[config.mk]
export PLATFORM = asap7
export DESIGN_NAME = bp_result_display
export DESIGN_NICKNAME = d
export VERILOG_FILES = /design/src/rtl/bp_result_display.sv
export SDC_FILE = /design/constraint.sdc
export NUM_CORES = 1
export LEC_CHECK = 0
export BUFFER_PORTS_ARGS = -buffer_cell BUFx4_ASAP7_75t_R
export CAP_MARGIN = 5
export CORE_MARGIN = 1.2
export CORE_UTILIZATION = 46
export CORNER = WC
export DETAILED_ROUTE_END_ITERATION = 12
export PLACE_DENSITY = 0.66
export SLEW_MARGIN = 20
export SYNTH_ARGS = -nofsm -noshare
export SYNTH_HDL_FRONTEND = slang
export SYNTH_SLANG_ARGS = --single-unit
[constraint.sdc]
# times in ps, capacitances in fF
create_clock -name clk -period 1150 [get_ports clk]
set_input_delay 115 -clock clk [delete_from_list [all_inputs] [get_ports clk]]
set_output_delay 115 -clock clk [all_outputs]
set_load 2 [all_outputs]
[src/rtl/bp_result_display.sv]
// Captures the network result, converts it to BCD with shift-add-3,
// and scans it onto a 4-digit multiplexed 7-segment display.
module bp_result_display #(
  parameter int SCAN_DIV      = 50000,
  parameter bit BLANK_LEADING = 1'b1
) (
  input  logic        clk,
  input  logic        rst_n,
  input  logic        finish,
  input  logic [9:0]  result,
  output logic        busy,
  output logic [15:0] bcd,
  output logic        bcd_valid,
  output logic [7:0]  seg,
  output logic [3:0]  dig_sel
);

  typedef enum logic [1:0] {
    IDLE,
    SHIFT,
    DONE
  } state_t;

  localparam int CW = $clog2(SCAN_DIV);

  state_t        state;
  state_t        state_nx;
  logic          finish_d;
  logic          fedge;
  logic          pending;
  logic [9:0]    pend_val;
  logic [25:0]   sr;
  logic [25:0]   sr_adj;
  logic [3:0]    iter;
  logic          load;
  logic          shift_en;
  logic          done;
  logic          store_pend;
  logic [CW-1:0] scan_cnt;
  logic          scan_wrap;
  logic [1:0]    idx;
  logic [1:0]    idx_nx;
  logic [3:0]    nib;
  logic          blank;

  assign fedge = finish & ~finish_d;

  always_ff @(posedge clk) begin
    if (!rst_n) state <= IDLE;
    else        state <= state_nx;
  end

  always_comb begin
    state_nx = state;
    unique case (state)
      IDLE:  if (fedge || pending) state_nx = SHIFT;
      SHIFT: if (iter == 4'd9)     state_nx = DONE;
      DONE:  state_nx = IDLE;
      default: state_nx = IDLE;
    endcase
  end

  always_comb begin
    load       = (state == IDLE) && (fedge || pending);
    shift_en   = (state == SHIFT);
    done       = (state == DONE);
    store_pend = fedge && (state != IDLE);
  end

  // Add-3 on every BCD nibble that is 5 or more, before the shift
  always_comb begin
    sr_adj = sr;
    for (int i = 0; i < 4; i++) begin
      if (sr[10+4*i +: 4] >= 4'd5)
        sr_adj[10+4*i +: 4] = sr[10+4*i +: 4] + 4'd3;
    end
  end

  always_ff @(posedge clk) begin
    if (!rst_n) begin
      finish_d  <= 1'b0;
      pending   <= 1'b0;
      pend_val  <= '0;
      sr        <= '0;
      iter      <= '0;
      busy      <= 1'b0;
      bcd       <= '0;
      bcd_valid <= 1'b0;
    end else begin
      finish_d  <= finish;
      bcd_valid <= 1'b0;
      if (load) begin
        sr   <= {16'b0, fedge ? result : pend_val};
        iter <= '0;
        busy <= 1'b1;
      end
      if (shift_en) begin
        sr   <= {sr_adj[24:0], 1'b0};
        iter <= iter + 4'd1;
      end
      if (done) begin
        bcd       <= sr[25:10];
        bcd_valid <= 1'b1;
        busy      <= 1'b0;
      end
      if (store_pend) begin
        pending  <= 1'b1;
        pend_val <= result;
      end else if (load) begin
        pending <= 1'b0;
      end
    end
  end

  assign scan_wrap = (scan_cnt == CW'(SCAN_DIV - 1));
  assign idx_nx    = scan_wrap ? idx + 2'd1 : idx;
  assign nib       = bcd[4*idx_nx +: 4];

  always_comb begin
    blank = 1'b0;
    unique case (idx_nx)
      2'd3: blank = (bcd[15:12] == 4'd0);
      2'd2: blank = (bcd[15:8] == 8'd0);
      2'd1: blank = (bcd[15:4] == 12'd0);
      default: blank = 1'b0;
    endcase
    blank = blank & BLANK_LEADING;
  end

  function automatic logic [6:0] seg7(input logic [3:0] n);
    unique case (n)
      4'd0: seg7 = 7'h40;
      4'd1: seg7 = 7'h79;
      4'd2: seg7 = 7'h24;
      4'd3: seg7 = 7'h30;
      4'd4: seg7 = 7'h19;
      4'd5: seg7 = 7'h12;
      4'd6: seg7 = 7'h02;
      4'd7: seg7 = 7'h78;
      4'd8: seg7 = 7'h00;
      4'd9: seg7 = 7'h10;
      default: seg7 = 7'h7F;
    endcase
  endfunction

  always_ff @(posedge clk) begin
    if (!rst_n) begin
      scan_cnt <= '0;
      idx      <= '0;
      dig_sel  <= 4'hF;
      seg      <= 8'hFF;
    end else begin
      scan_cnt <= scan_wrap ? '0 : scan_cnt + CW'(1);
      idx      <= idx_nx;
      dig_sel  <= ~(4'b0001 << idx_nx);
      seg      <= {1'b1, blank ? 7'h7F : seg7(nib)};
    end
  end

endmodule

==> qor.yml, run 1 <==
route.antenna.remaining_nets: 0
synth.yosys.seq_area_share_pct: 39.5
run_status: "finished, final reports clean"
synthArstFlopShare_pct: 0
first_global_vias: 4177
cts_setup_buffers: 0
cts_tree: "built"
wl_per_cell_um: 1.76
initial_core_util_pct: 47.1
hold_depth: 2
finalSetupViolations: 0
fmax_mhz: 1520
layout_min_cycle_time_ps: 656
hp-start: "finish"
p_leak_uw: 1.01
first_iter_violations: 93
post_cts_resized: 0
grt_usage_pct: 6.75
die_y_um: 14.5
root_buffer: "BUFx4"
numCtsBuffers: 9
grt_overflow_total: 0
placed_area_sq_um: 70.8
worstReg2RegEnd: "seg[6]"
rsz0062_at_grt: "false"
yosys_warnings: 1
h-tree-depth: 3
arrival_ps: 749
grt_pass1_wl_um: 1880
drv_slew: 0
diodes: 0
grt_max_degree: 49
rr_startpoint: "scan_cnt[0]"
crit_fanout: 11
dp_cells: 620
r2r_slack_ps: 494
powerDensity_mw_per_mm2: 2080
clock_latency_ps: 94
hold_class: "primary input to flop"
synth_cell_type_count: 31
synth_area_sq_um: 67.1
final_layout_size_suffix_gt1_share_pct: 28.2
critical_path_class: "flop to flop"
portBuffers: 41
cp.required_ps: 1243
gp_congestion: 0.522
coreArea_sq_um: 142
dominantRegCellSynth: "DFFHQNx1"
io_pins: 43
power_uw: 153
post-route-drc-count: 0
finalSetupTns_ps: 0
min_to: "finish_d"
synth-seq-cells: 91
syn_nets: 545
clockBufferDepth: 2
vias: 4408
synth_cells: 532
dieArea_sq_um: 210
first_pass_iters: 3
start_kind: "flop"
fin_area_sq_um: 73.7
nNetsFinal: 558
final_cells: 637
clock_skew_ps: 6.22
rows: 44
hold_buffers: 0
ir_drop_v: 0.000820
finish.utilization_pct: 51.7
clk_pin_slew_worst_paths_ps: 40
maxCapViolCount: 0
fin_crit_sh_pct: 57.1
syn_to_final_growth_pct: 9.77
worstMarginPinSlew_ps: 212
reg2reg_depth: 8
cp-end-kind: "flop"
syn_avg_cell_area_sq_um: 0.126
drt_wl_total_um: 1120
hold_viol: 0
slew_headroom_pct: 33.7
clock-sinks: 91
place_hpwl_um: 795
via_per_inst: 6.92
fp.dieW_um: 14.5
==> synthesized netlist by cell type (all sizes together) (5+ instances only) <==
cell type	instances	area share, %
OR4	5	0.76
AND2	14	1.8
INV	59	3.8
AND3	35	4.6
XNOR2	7	1.7
NOR2	28	3.6
AO21	38	5.0
OA21	34	5.2
OR3	27	3.5
NAND2	43	5.6
OA211	14	2.4
OAI22	31	6.7
OR5	8	1.4
OR2	13	1.7
BUF	47	5.2
OAI21	5	0.87
AOI21	8	1.4
DFFHQN	91	40
AND4	8	1.2
==> flip-flops by register name (all words and copies together) (netlist names), 2 cells and up <==
name,flops
seg,7
sr,26
pend_val,10
state,2
bcd,16
scan_cnt,16
dig_sel,4
idx,2
iter,4
==> area by class of cell <==
| cell class | count | area (sq um) |
|---|---|---|
| tie | 1 | 0.0437 |
| fill | 720 | 68.7 |
| timing repair buffer | 49 | 4.86 |
| sequential | 91 | 26.5 |
| tap | 88 | 2.57 |
| multi-input combinational | 334 | 34.5 |
| inverter | 59 | 2.58 |
| clock buffer | 15 | 2.62 |
==> cell usage in the layout, fill, tap and decap left out <==
master / n
BUFx10: 1
XNOR2x2: 7
OA21x2: 34
AO21x1: 36
OAI22x1: 31
AO221x1: 2
AND3x1: 35
OR5x1: 8
OR2x2: 13
AO211x2: 2
AOI21x1: 8
AND5x1: 1
BUFx24: 3
OA211x2: 14
BUFx4: 50
OAI21x1: 5
BUFx2: 7
NOR2x1: 28
OA22x2: 2
NAND3x2: 1
BUFx4f: 3
DFFHQNx1: 91
XOR2x2: 2
AND4x1: 8
OR4x1: 5
NOR3x1: 1
INVx1: 59
AO21x2: 2
TIEHIx1: 1
OR3x1: 27
NAND2x1: 43
AND2x2: 14
AO32x1: 3
NAND3x1: 2
==> per-stage QoR <==
| step | hold WS (ps) | worst slack, ps |
|---|---|---|
| after floorplan | 77.2 | 564 |
| after global placement | 79.9 | 518 |
| after detailed placement | 81.0 | 505 |
| after CTS | 57.2 | 499 |
| after global routing | 53.6 | 476 |
| final | 60.6 | 494 |
==> power by group <==
part / internal (uW) / switching (uW) / leakage, uW
sequential: 75.7 / 1.55 / 0.240
combinational: 6.27 / 7.90 / 0.722
clock: 36.2 / 24.3 / 0.0516
==> how the worst max path moves through the flow <==
stage / end / cells after the start / startpoint
after floorplan: seg[3] / 9 / scan_cnt[0]
after global placement: seg[3] / 8 / scan_cnt[0]
after detailed placement: seg[3] / 8 / scan_cnt[0]
after CTS: seg[6] / 8 / scan_cnt[0]
after global routing: seg[3] / 8 / scan_cnt[0]
final: seg[6] / 8 / scan_cnt[0]
==> worst max-delay path, stage by stage, from the launching register on <==
cell      delay (ps)
DFFHQNx1         109
OR4x1             90
OR5x1            130
NOR2x1            57
XNOR2x2           83
AO21x1            39
AO21x1            50
AO221x1           58
AO21x1            35
==> per-layer routing <==
layer | routed length, um | vias up | share of wire, % | GRT usage (%)
M7 | 0 | - | 0 | 0
M6 | 0 | 0 | 0 | 0
M5 | 27 | 0 | 2.4 | 2.35
M4 | 70 | 25 | 6.3 | 1.99
M3 | 563 | 170 | 50 | 13.7
M2 | 459 | 2381 | 41 | 14.8
M1 | - | 1832 | - | -
==> logic make-up after synthesis <==
| family | synth area share, % |
|---|---|
| AO/OA/AOI/OAI | 23.7 |
| buffers and inverters | 9.06 |
| flip-flops | 39.5 |
| other | 0.0652 |
| XOR/XNOR | 2.15 |
| AND/OR/NAND/NOR | 25.5 |
Note: power is estimated with default switching activity, not from simulation.
==> inputs of run 2 (changes only) <==
--- a/config.mk
+++ b/config.mk
@@ -5,13 +5,14 @@
 export SDC_FILE = /design/constraint.sdc
 export NUM_CORES = 1
 export LEC_CHECK = 0
+export ABC_AREA = 1
 export BUFFER_PORTS_ARGS = -buffer_cell BUFx4_ASAP7_75t_R
 export CAP_MARGIN = 5
 export CORE_MARGIN = 1.2
 export CORE_UTILIZATION = 46
 export CORNER = WC
 export DETAILED_ROUTE_END_ITERATION = 12
-export PLACE_DENSITY = 0.66
+export PLACE_DENSITY = 0.68
 export SLEW_MARGIN = 20
 export SYNTH_ARGS = -nofsm -noshare
 export SYNTH_HDL_FRONTEND = slang
==> constraint.sdc (replaced) <==
# times in ps, capacitances in fF
create_clock -name clk -period 550 [get_ports clk]
set_input_delay 55 -clock clk [delete_from_list [all_inputs] [get_ports clk]]
set_output_delay 55 -clock clk [all_outputs]
set_load 2 [all_outputs]
==> run 2 against run 1 <==
  * Sequential power is 110% higher
  * Worst hold slack worse by 45 ps
  * Power increased by 86%
  * Largest power group unchanged
  * Critical endpoint is now seg[0]
  * Synthesized cell count grew 6.8%
  * Critical path depth grew 6
  * Critical path type unchanged
  * Final cell count is 7.2% higher
  * Sequential share of layout area shrank 1.1 points
==> qor.yml, run 2 <==
run_status: "finished, final reports clean"
cts_tree: "built"
final_layout_size_suffix_gt1_share_pct: 23.4
dp_cells: 661
critical_path_class: "flop to flop"
die_y_um: 14.7
clock-sinks: 91
finalSetupViolations: 0
worstMarginPinSlew_ps: 161
critPathTopFamily: "simple AND/OR/NAND/NOR gates"
grt_usage_pct: 6.75
maxCapViolCount: 0
first_pass_iters: 4
finalHoldWorstSlack_ps: 15.6
syn_to_final_growth_pct: 9.87
post-synth-top-count-cell: "INVx1"
route.antenna.remaining_nets: 0
wl_m3_um: 560
clockBufferDepth: 2
yosys_warnings: 1
layout_common_cells: "INVx1, DFFHQNx1, NAND2x1"
clk_pin_slew_worst_paths_ps: 41
layout_min_cycle_time_ps: 518
ys_top_cells_by_count: "INVx1, DFFHQNx1, NAND2x1"
coreArea_sq_um: 145
root_buffer: "BUFx4"
fmax_mhz: 1930
grt_overflow_total: 0
numCtsBuffers: 9
synth-seq-cells: 91
max_stage_delay_ps: 102
cp_num_buf_inv: 3
crit_fanout: 9
via_per_inst: 6.47
first_iter_violations: 55
fin_area_sq_um: 75.9
fin_crit_sh_pct: 94.1
regMostFlops: "sr"
cp.required_ps: 624
synth_cell_type_count: 31
r2r_slack_ps: 32
syn_avg_cell_area_sq_um: 0.122
largest_reg_flops: 26
grt_max_degree: 41
dieArea_sq_um: 215
powerDensity_mw_per_mm2: 3750
wl_per_cell_um: 1.64
hold_viol: 0
synth_cells: 568
synth.yosys.seq_area_share_pct: 38.4
vias: 4421
syn_nets: 581
rows: 44
crit_slowest_cell: "DFFHQNx1"
path_cells: "INVx2 > NAND2x1 > NOR2x1 > NAND2x2 > NOR2x1 > NAND2x1 > NAND2x1 > BUFx6f > AOI21x1 > NOR2x2 > BUFx2 > OAI21x1 > NOR2x1 > OAI21x1"
slew_headroom_pct: 49.7
rsz0062_at_grt: "false"
synth_area_sq_um: 69.1
final_cells: 683
synth_top_area_share_pct: 38.4
nNetsFinal: 603
grt_pass1_wl_um: 1890
clock_skew_ps: 6.50
portBuffers: 41
dominantRegCellSynth: "DFFHQNx1"
placed_area_sq_um: 73.2
start_kind: "flop"
fp.dieW_um: 14.7
gp_congestion: 0.550
reg_top3: "sr x26, bcd x16, scan_cnt x16"
synthArstFlopShare_pct: 0
final_common_cell: "INVx1"
dr_wl_m4_um: 69
hold_class: "primary input to flop"
cp-end-kind: "flop"
p_leak_uw: 0.973
io_pins: 43
yosysTopAreaCell: "DFFHQNx1"
place_hpwl_um: 868
arrival_ps: 592
first_global_vias: 4233
synth_area_leaders: "DFFHQNx1, NAND2x1, INVx1"
clock_latency_ps: 96
drt_wl_total_um: 1120
post-route-drc-count: 0
drv_slew: 0
m2_length_um: 450
finalSetupTns_ps: 0
ir_drop_v: 0.00136
h-tree-depth: 3
diodes: 0
initial_core_util_pct: 47.7
[run 2: layout make-up]
class / instances / area, sq um
Tap cell: 88 / 2.57
Inverter: 102 / 4.56
Timing Repair Buffer: 59 / 5.74
Multi-Input combinational cell: 326 / 34.3
Sequential cell: 91 / 26.5
Fill cell: 743 / 69.1
Tie cell: 1 / 0.0437
Clock inverter: 3 / 0.496
Clock buffer: 13 / 1.65
[run 2: path summary, 6_finish.rpt]
check        cells past startpoint        start          end
max                             14  scan_cnt[6]       seg[0]
min reg2reg                      2        sr[9]       sr[10]
min                              2    result[3]  pend_val[3]
max reg2reg                     14  scan_cnt[6]       seg[0]
[run 2: worst reg2reg max path, stage delays in order (launching register included)]
cell	delay, ps
DFFHQNx1	102
INVx2	23
NAND2x1	23
NOR2x1	28
NAND2x2	34
NOR2x1	33
NAND2x1	24
NAND2x1	28
BUFx6f	43
AOI21x1	30
NOR2x2	22
BUFx2	43
OAI21x1	22
NOR2x1	24
OAI21x1	19
[run 2: kinds of logic (layout without fill, tap and decap cells)]
| group | after synthesis | in the layout | synth area share [%] |
|---|---|---|---|
| other | 1 | 1 | 0.0633 |
| DFF | 91 | 91 | 38.4 |
| and+or+nand+nor | 181 | 181 | 25.3 |
| xor gates and xnor gates | 4 | 4 | 0.928 |
| buffers and inverters | 150 | 177 | 11.9 |
| AOI/OAI and AO/OA | 141 | 141 | 23.4 |
[run 2: routing by layer]
metal  vias up  share of wire (%)  GRT usage [%]
M3         164                 50           13.6
M4          44                6.1           1.67
M7           -                  0              0
M5           0                3.8           2.69
M6           0                  0              0
M1        1872                  -              -
M2        2341                 40           14.9
[run 2: power by group]
group / switching [uW] / internal (uW) / total (uW)
combinational: 13.4 / 11.6 / 25.8
clock: 53.0 / 46.2 / 99.2
sequential: 2.09 / 158 / 160
[run 2: through the flow]
step / total power [uW] / util, % / setup WS [ps]
floorplan: 188 / - / 46.2
global placement: 192 / 50.5 / 36.3
detailed placement: 192 / 50.5 / 28.4
CTS: 287 / 52.1 / 21.2
global route: 294 / 52.4 / 0.917
finish: 285 / 52.4 / 32.2
[run 2: repair_timing]
action                     4_1_cts  5_1_grt
setup endpoints to repair        0        5
hold endpoints to repair         1        0
setup buffers                    0        5
resized for setup                0        1
hold buffers                     1        0
==> inputs of run 3 (changes only) <==
--- a/config.mk
+++ b/config.mk
@@ -9,10 +9,10 @@
 export BUFFER_PORTS_ARGS = -buffer_cell BUFx4_ASAP7_75t_R
 export CAP_MARGIN = 5
 export CORE_MARGIN = 1.2
-export CORE_UTILIZATION = 46
+export CORE_UTILIZATION = 54
 export CORNER = WC
 export DETAILED_ROUTE_END_ITERATION = 12
-export PLACE_DENSITY = 0.68
+export PLACE_DENSITY = 0.75
 export SLEW_MARGIN = 20
 export SYNTH_ARGS = -nofsm -noshare
 export SYNTH_HDL_FRONTEND = slang
==> run 3 against run 2 <==
  * Via count is 2.5% higher
  * Non-clock buffer count is 1 lower
  * Worst setup slack worse by 6.8 ps
  * Die area is 12% lower
  * Power is 7.5% higher
  * Critical endpoint is now seg[1]
  * Clock-buffer cell count is 1 higher
  * Clock skew is 0.70 ps higher
  * Flip-flop and latch count stayed put
  * Maximum frequency is 1.3% lower
  * Register-to-register slack worse by 7 ps
==> qor.yml, run 3 (synthesized netlist as in run 2, its figures left out) <==
grt_usage_pct: 7.46
path_common_cell: "NAND2x1"
fin_area_sq_um: 76.0
clk_pin_slew_worst_paths_ps: 43
dp_cells: 652
first_pass_iters: 3
reg2reg_depth: 13
finalSetupViolations: 0
clockBufferDepth: 2
via_per_inst: 6.71
regArea_sq_um: 26.5
m2_length_um: 468
layout_min_cycle_time_ps: 525
fin_crit_sh_pct: 95.4
rows: 41
rr_startpoint: "scan_cnt[9]"
hold_depth: 2
slew_headroom_pct: 52.6
placed_area_sq_um: 72.8
cp.required_ps: 623
first_global_vias: 4143
diodes: 0
layout_common_cells: "INVx1, DFFHQNx1, NAND2x1"
maxCapViolCount: 0
grt_max_degree: 41
critical_path_class: "flop to flop"
finalHoldWorstSlack_ps: 17.5
hold_viol: 0
root_buffer: "BUFx4"
min_to: "pend_val[1]"
reg_top3: "sr x26, bcd x16, scan_cnt x16"
clock_latency_ps: 96
syn_to_final_growth_pct: 10.0
first_iter_violations: 98
multi_input_area_sq_um: 34.3
ir_drop_v: 0.00196
place_hpwl_um: 853
arrival_ps: 597
r2r_slack_ps: 25
drv_slew: 0
powerDensity_mw_per_mm2: 4030
wl_per_cell_um: 1.68
final_cells: 676
run_status: "finished, final reports clean"
nNetsFinal: 602
portBuffers: 41
wl_m3_um: 565
hp-start: "result[1]"
die_y_um: 13.7
gp_congestion: 0.551
clock_skew_ps: 7.20
grt_pass1_wl_um: 1890
crit_slowest_cell: "DFFHQNx1"
initial_core_util_pct: 55.6
vias: 4533
h-tree-depth: 3
fmax_mhz: 1910
path_cells: "INVx2 > NAND2x1 > NOR2x1 > NAND2x2 > NOR2x1 > NAND2x1 > NAND2x1 > BUFx6f > AOI21x1 > NOR2x2 > NAND2x2 > AOI21x1 > OAI21x1"
max_stage_delay_ps: 105
grt_overflow_total: 0
cts_tree: "built"
hold_class: "primary input to flop"
cp-end-kind: "flop"
fp.dieW_um: 13.7
regMostFlops: "sr"
post-route-drc-count: 0
p_leak_uw: 0.987
dieArea_sq_um: 188
finalSetupTns_ps: 0
worstReg2RegEnd: "seg[1]"
rsz0062_at_grt: "false"
io_pins: 43
clock-sinks: 91
start_kind: "flop"
final_layout_size_suffix_gt1_share_pct: 23.2
final_common_cell: "INVx1"
drt_wl_total_um: 1130
largest_reg_flops: 26
dr_wl_m4_um: 61
crit_fanout: 9
worstMarginPinSlew_ps: 152
route.antenna.remaining_nets: 0
coreArea_sq_um: 124
numCtsBuffers: 9
fillerInstances: 655
run 3: cell types whose count changed in the layout (fill, tap and decap cells not counted):
cell	delta
NOR2x2	-1
NOR2x1	+1
BUFx6f	+1
BUFx24	+2
INVx6	+1
INVx2	+1
BUFx3	-2
INVx1	-1
CKINVDCx5p33	-1
BUFx10	-1
INVx5	-1
run 3: layer usage:
metal / up-vias / GRT usage [%] / share of wire, %
M1: 1870 / - / -
M5: 0 / 2.78 / 3.4
M4: 44 / 1.80 / 5.4
M6: 0 / 0 / 0
M2: 2450 / 17.1 / 41
M3: 169 / 14.8 / 50
M7: - / 0 / 0
run 3: repair_timing:
item	in CTS	in global routing
resized for setup	0	4
setup buffers	0	7
endpoints found under the setup margin	0	5
hold endpoints to repair	1	0
hold buffers	1	0
run 3: final cells by class:
class / count / area share [%]
Multi-Input combinational cell: 326 / 45.1
Sequential cell: 91 / 34.9
Inverter: 102 / 6.02
Tie cell: 1 / 0.0575
Tap cell: 82 / 3.14
Timing Repair Buffer: 58 / 7.52
Clock buffer: 14 / 3.05
Clock inverter: 2 / 0.249
run 3: power breakdown:
| group | total (uW) | leakage [uW] | switching (uW) | internal, uW |
|---|---|---|---|---|
| clock network | 121 | 0.0482 | 52.9 | 67.7 |
| logic | 25.7 | 0.699 | 13.4 | 11.5 |
| registers | 160 | 0.240 | 2.15 | 158 |
| total | 306 | 0.987 | 68.5 | 237 |
run 3: stage by stage:
| stage | utilization (%) | total power (uW) | setup slack (ps) |
|---|---|---|---|
| after floorplan | - | 188 | 46.2 |
| after global placement | 58.5 | 192 | 22.8 |
| after detailed placement | 58.5 | 192 | 11.5 |
| after CTS | 60.6 | 308 | 4.53 |
| after global routing | 61.2 | 314 | 0.140 |
| final | 61.2 | 306 | 25.4 |
run 3: how the worst max path moves through the flow:
stage                           start      to  slack (ps)
after global placement    scan_cnt[8]  seg[3]          23
final                     scan_cnt[9]  seg[1]          25
after floorplan           scan_cnt[8]  seg[3]          46
after global routing      scan_cnt[6]  seg[3]         0.1
after CTS                 scan_cnt[8]  seg[3]           5
after detailed placement  scan_cnt[8]  seg[3]          11
run 3: worst max-delay path: cells and delay by family, from the launching register on:
family,cells,cell delay [ps]
and+or+nand+nor,8,226
DFF,1,105
AOI/OAI and AO/OA,3,97
buffers and inverters,2,70
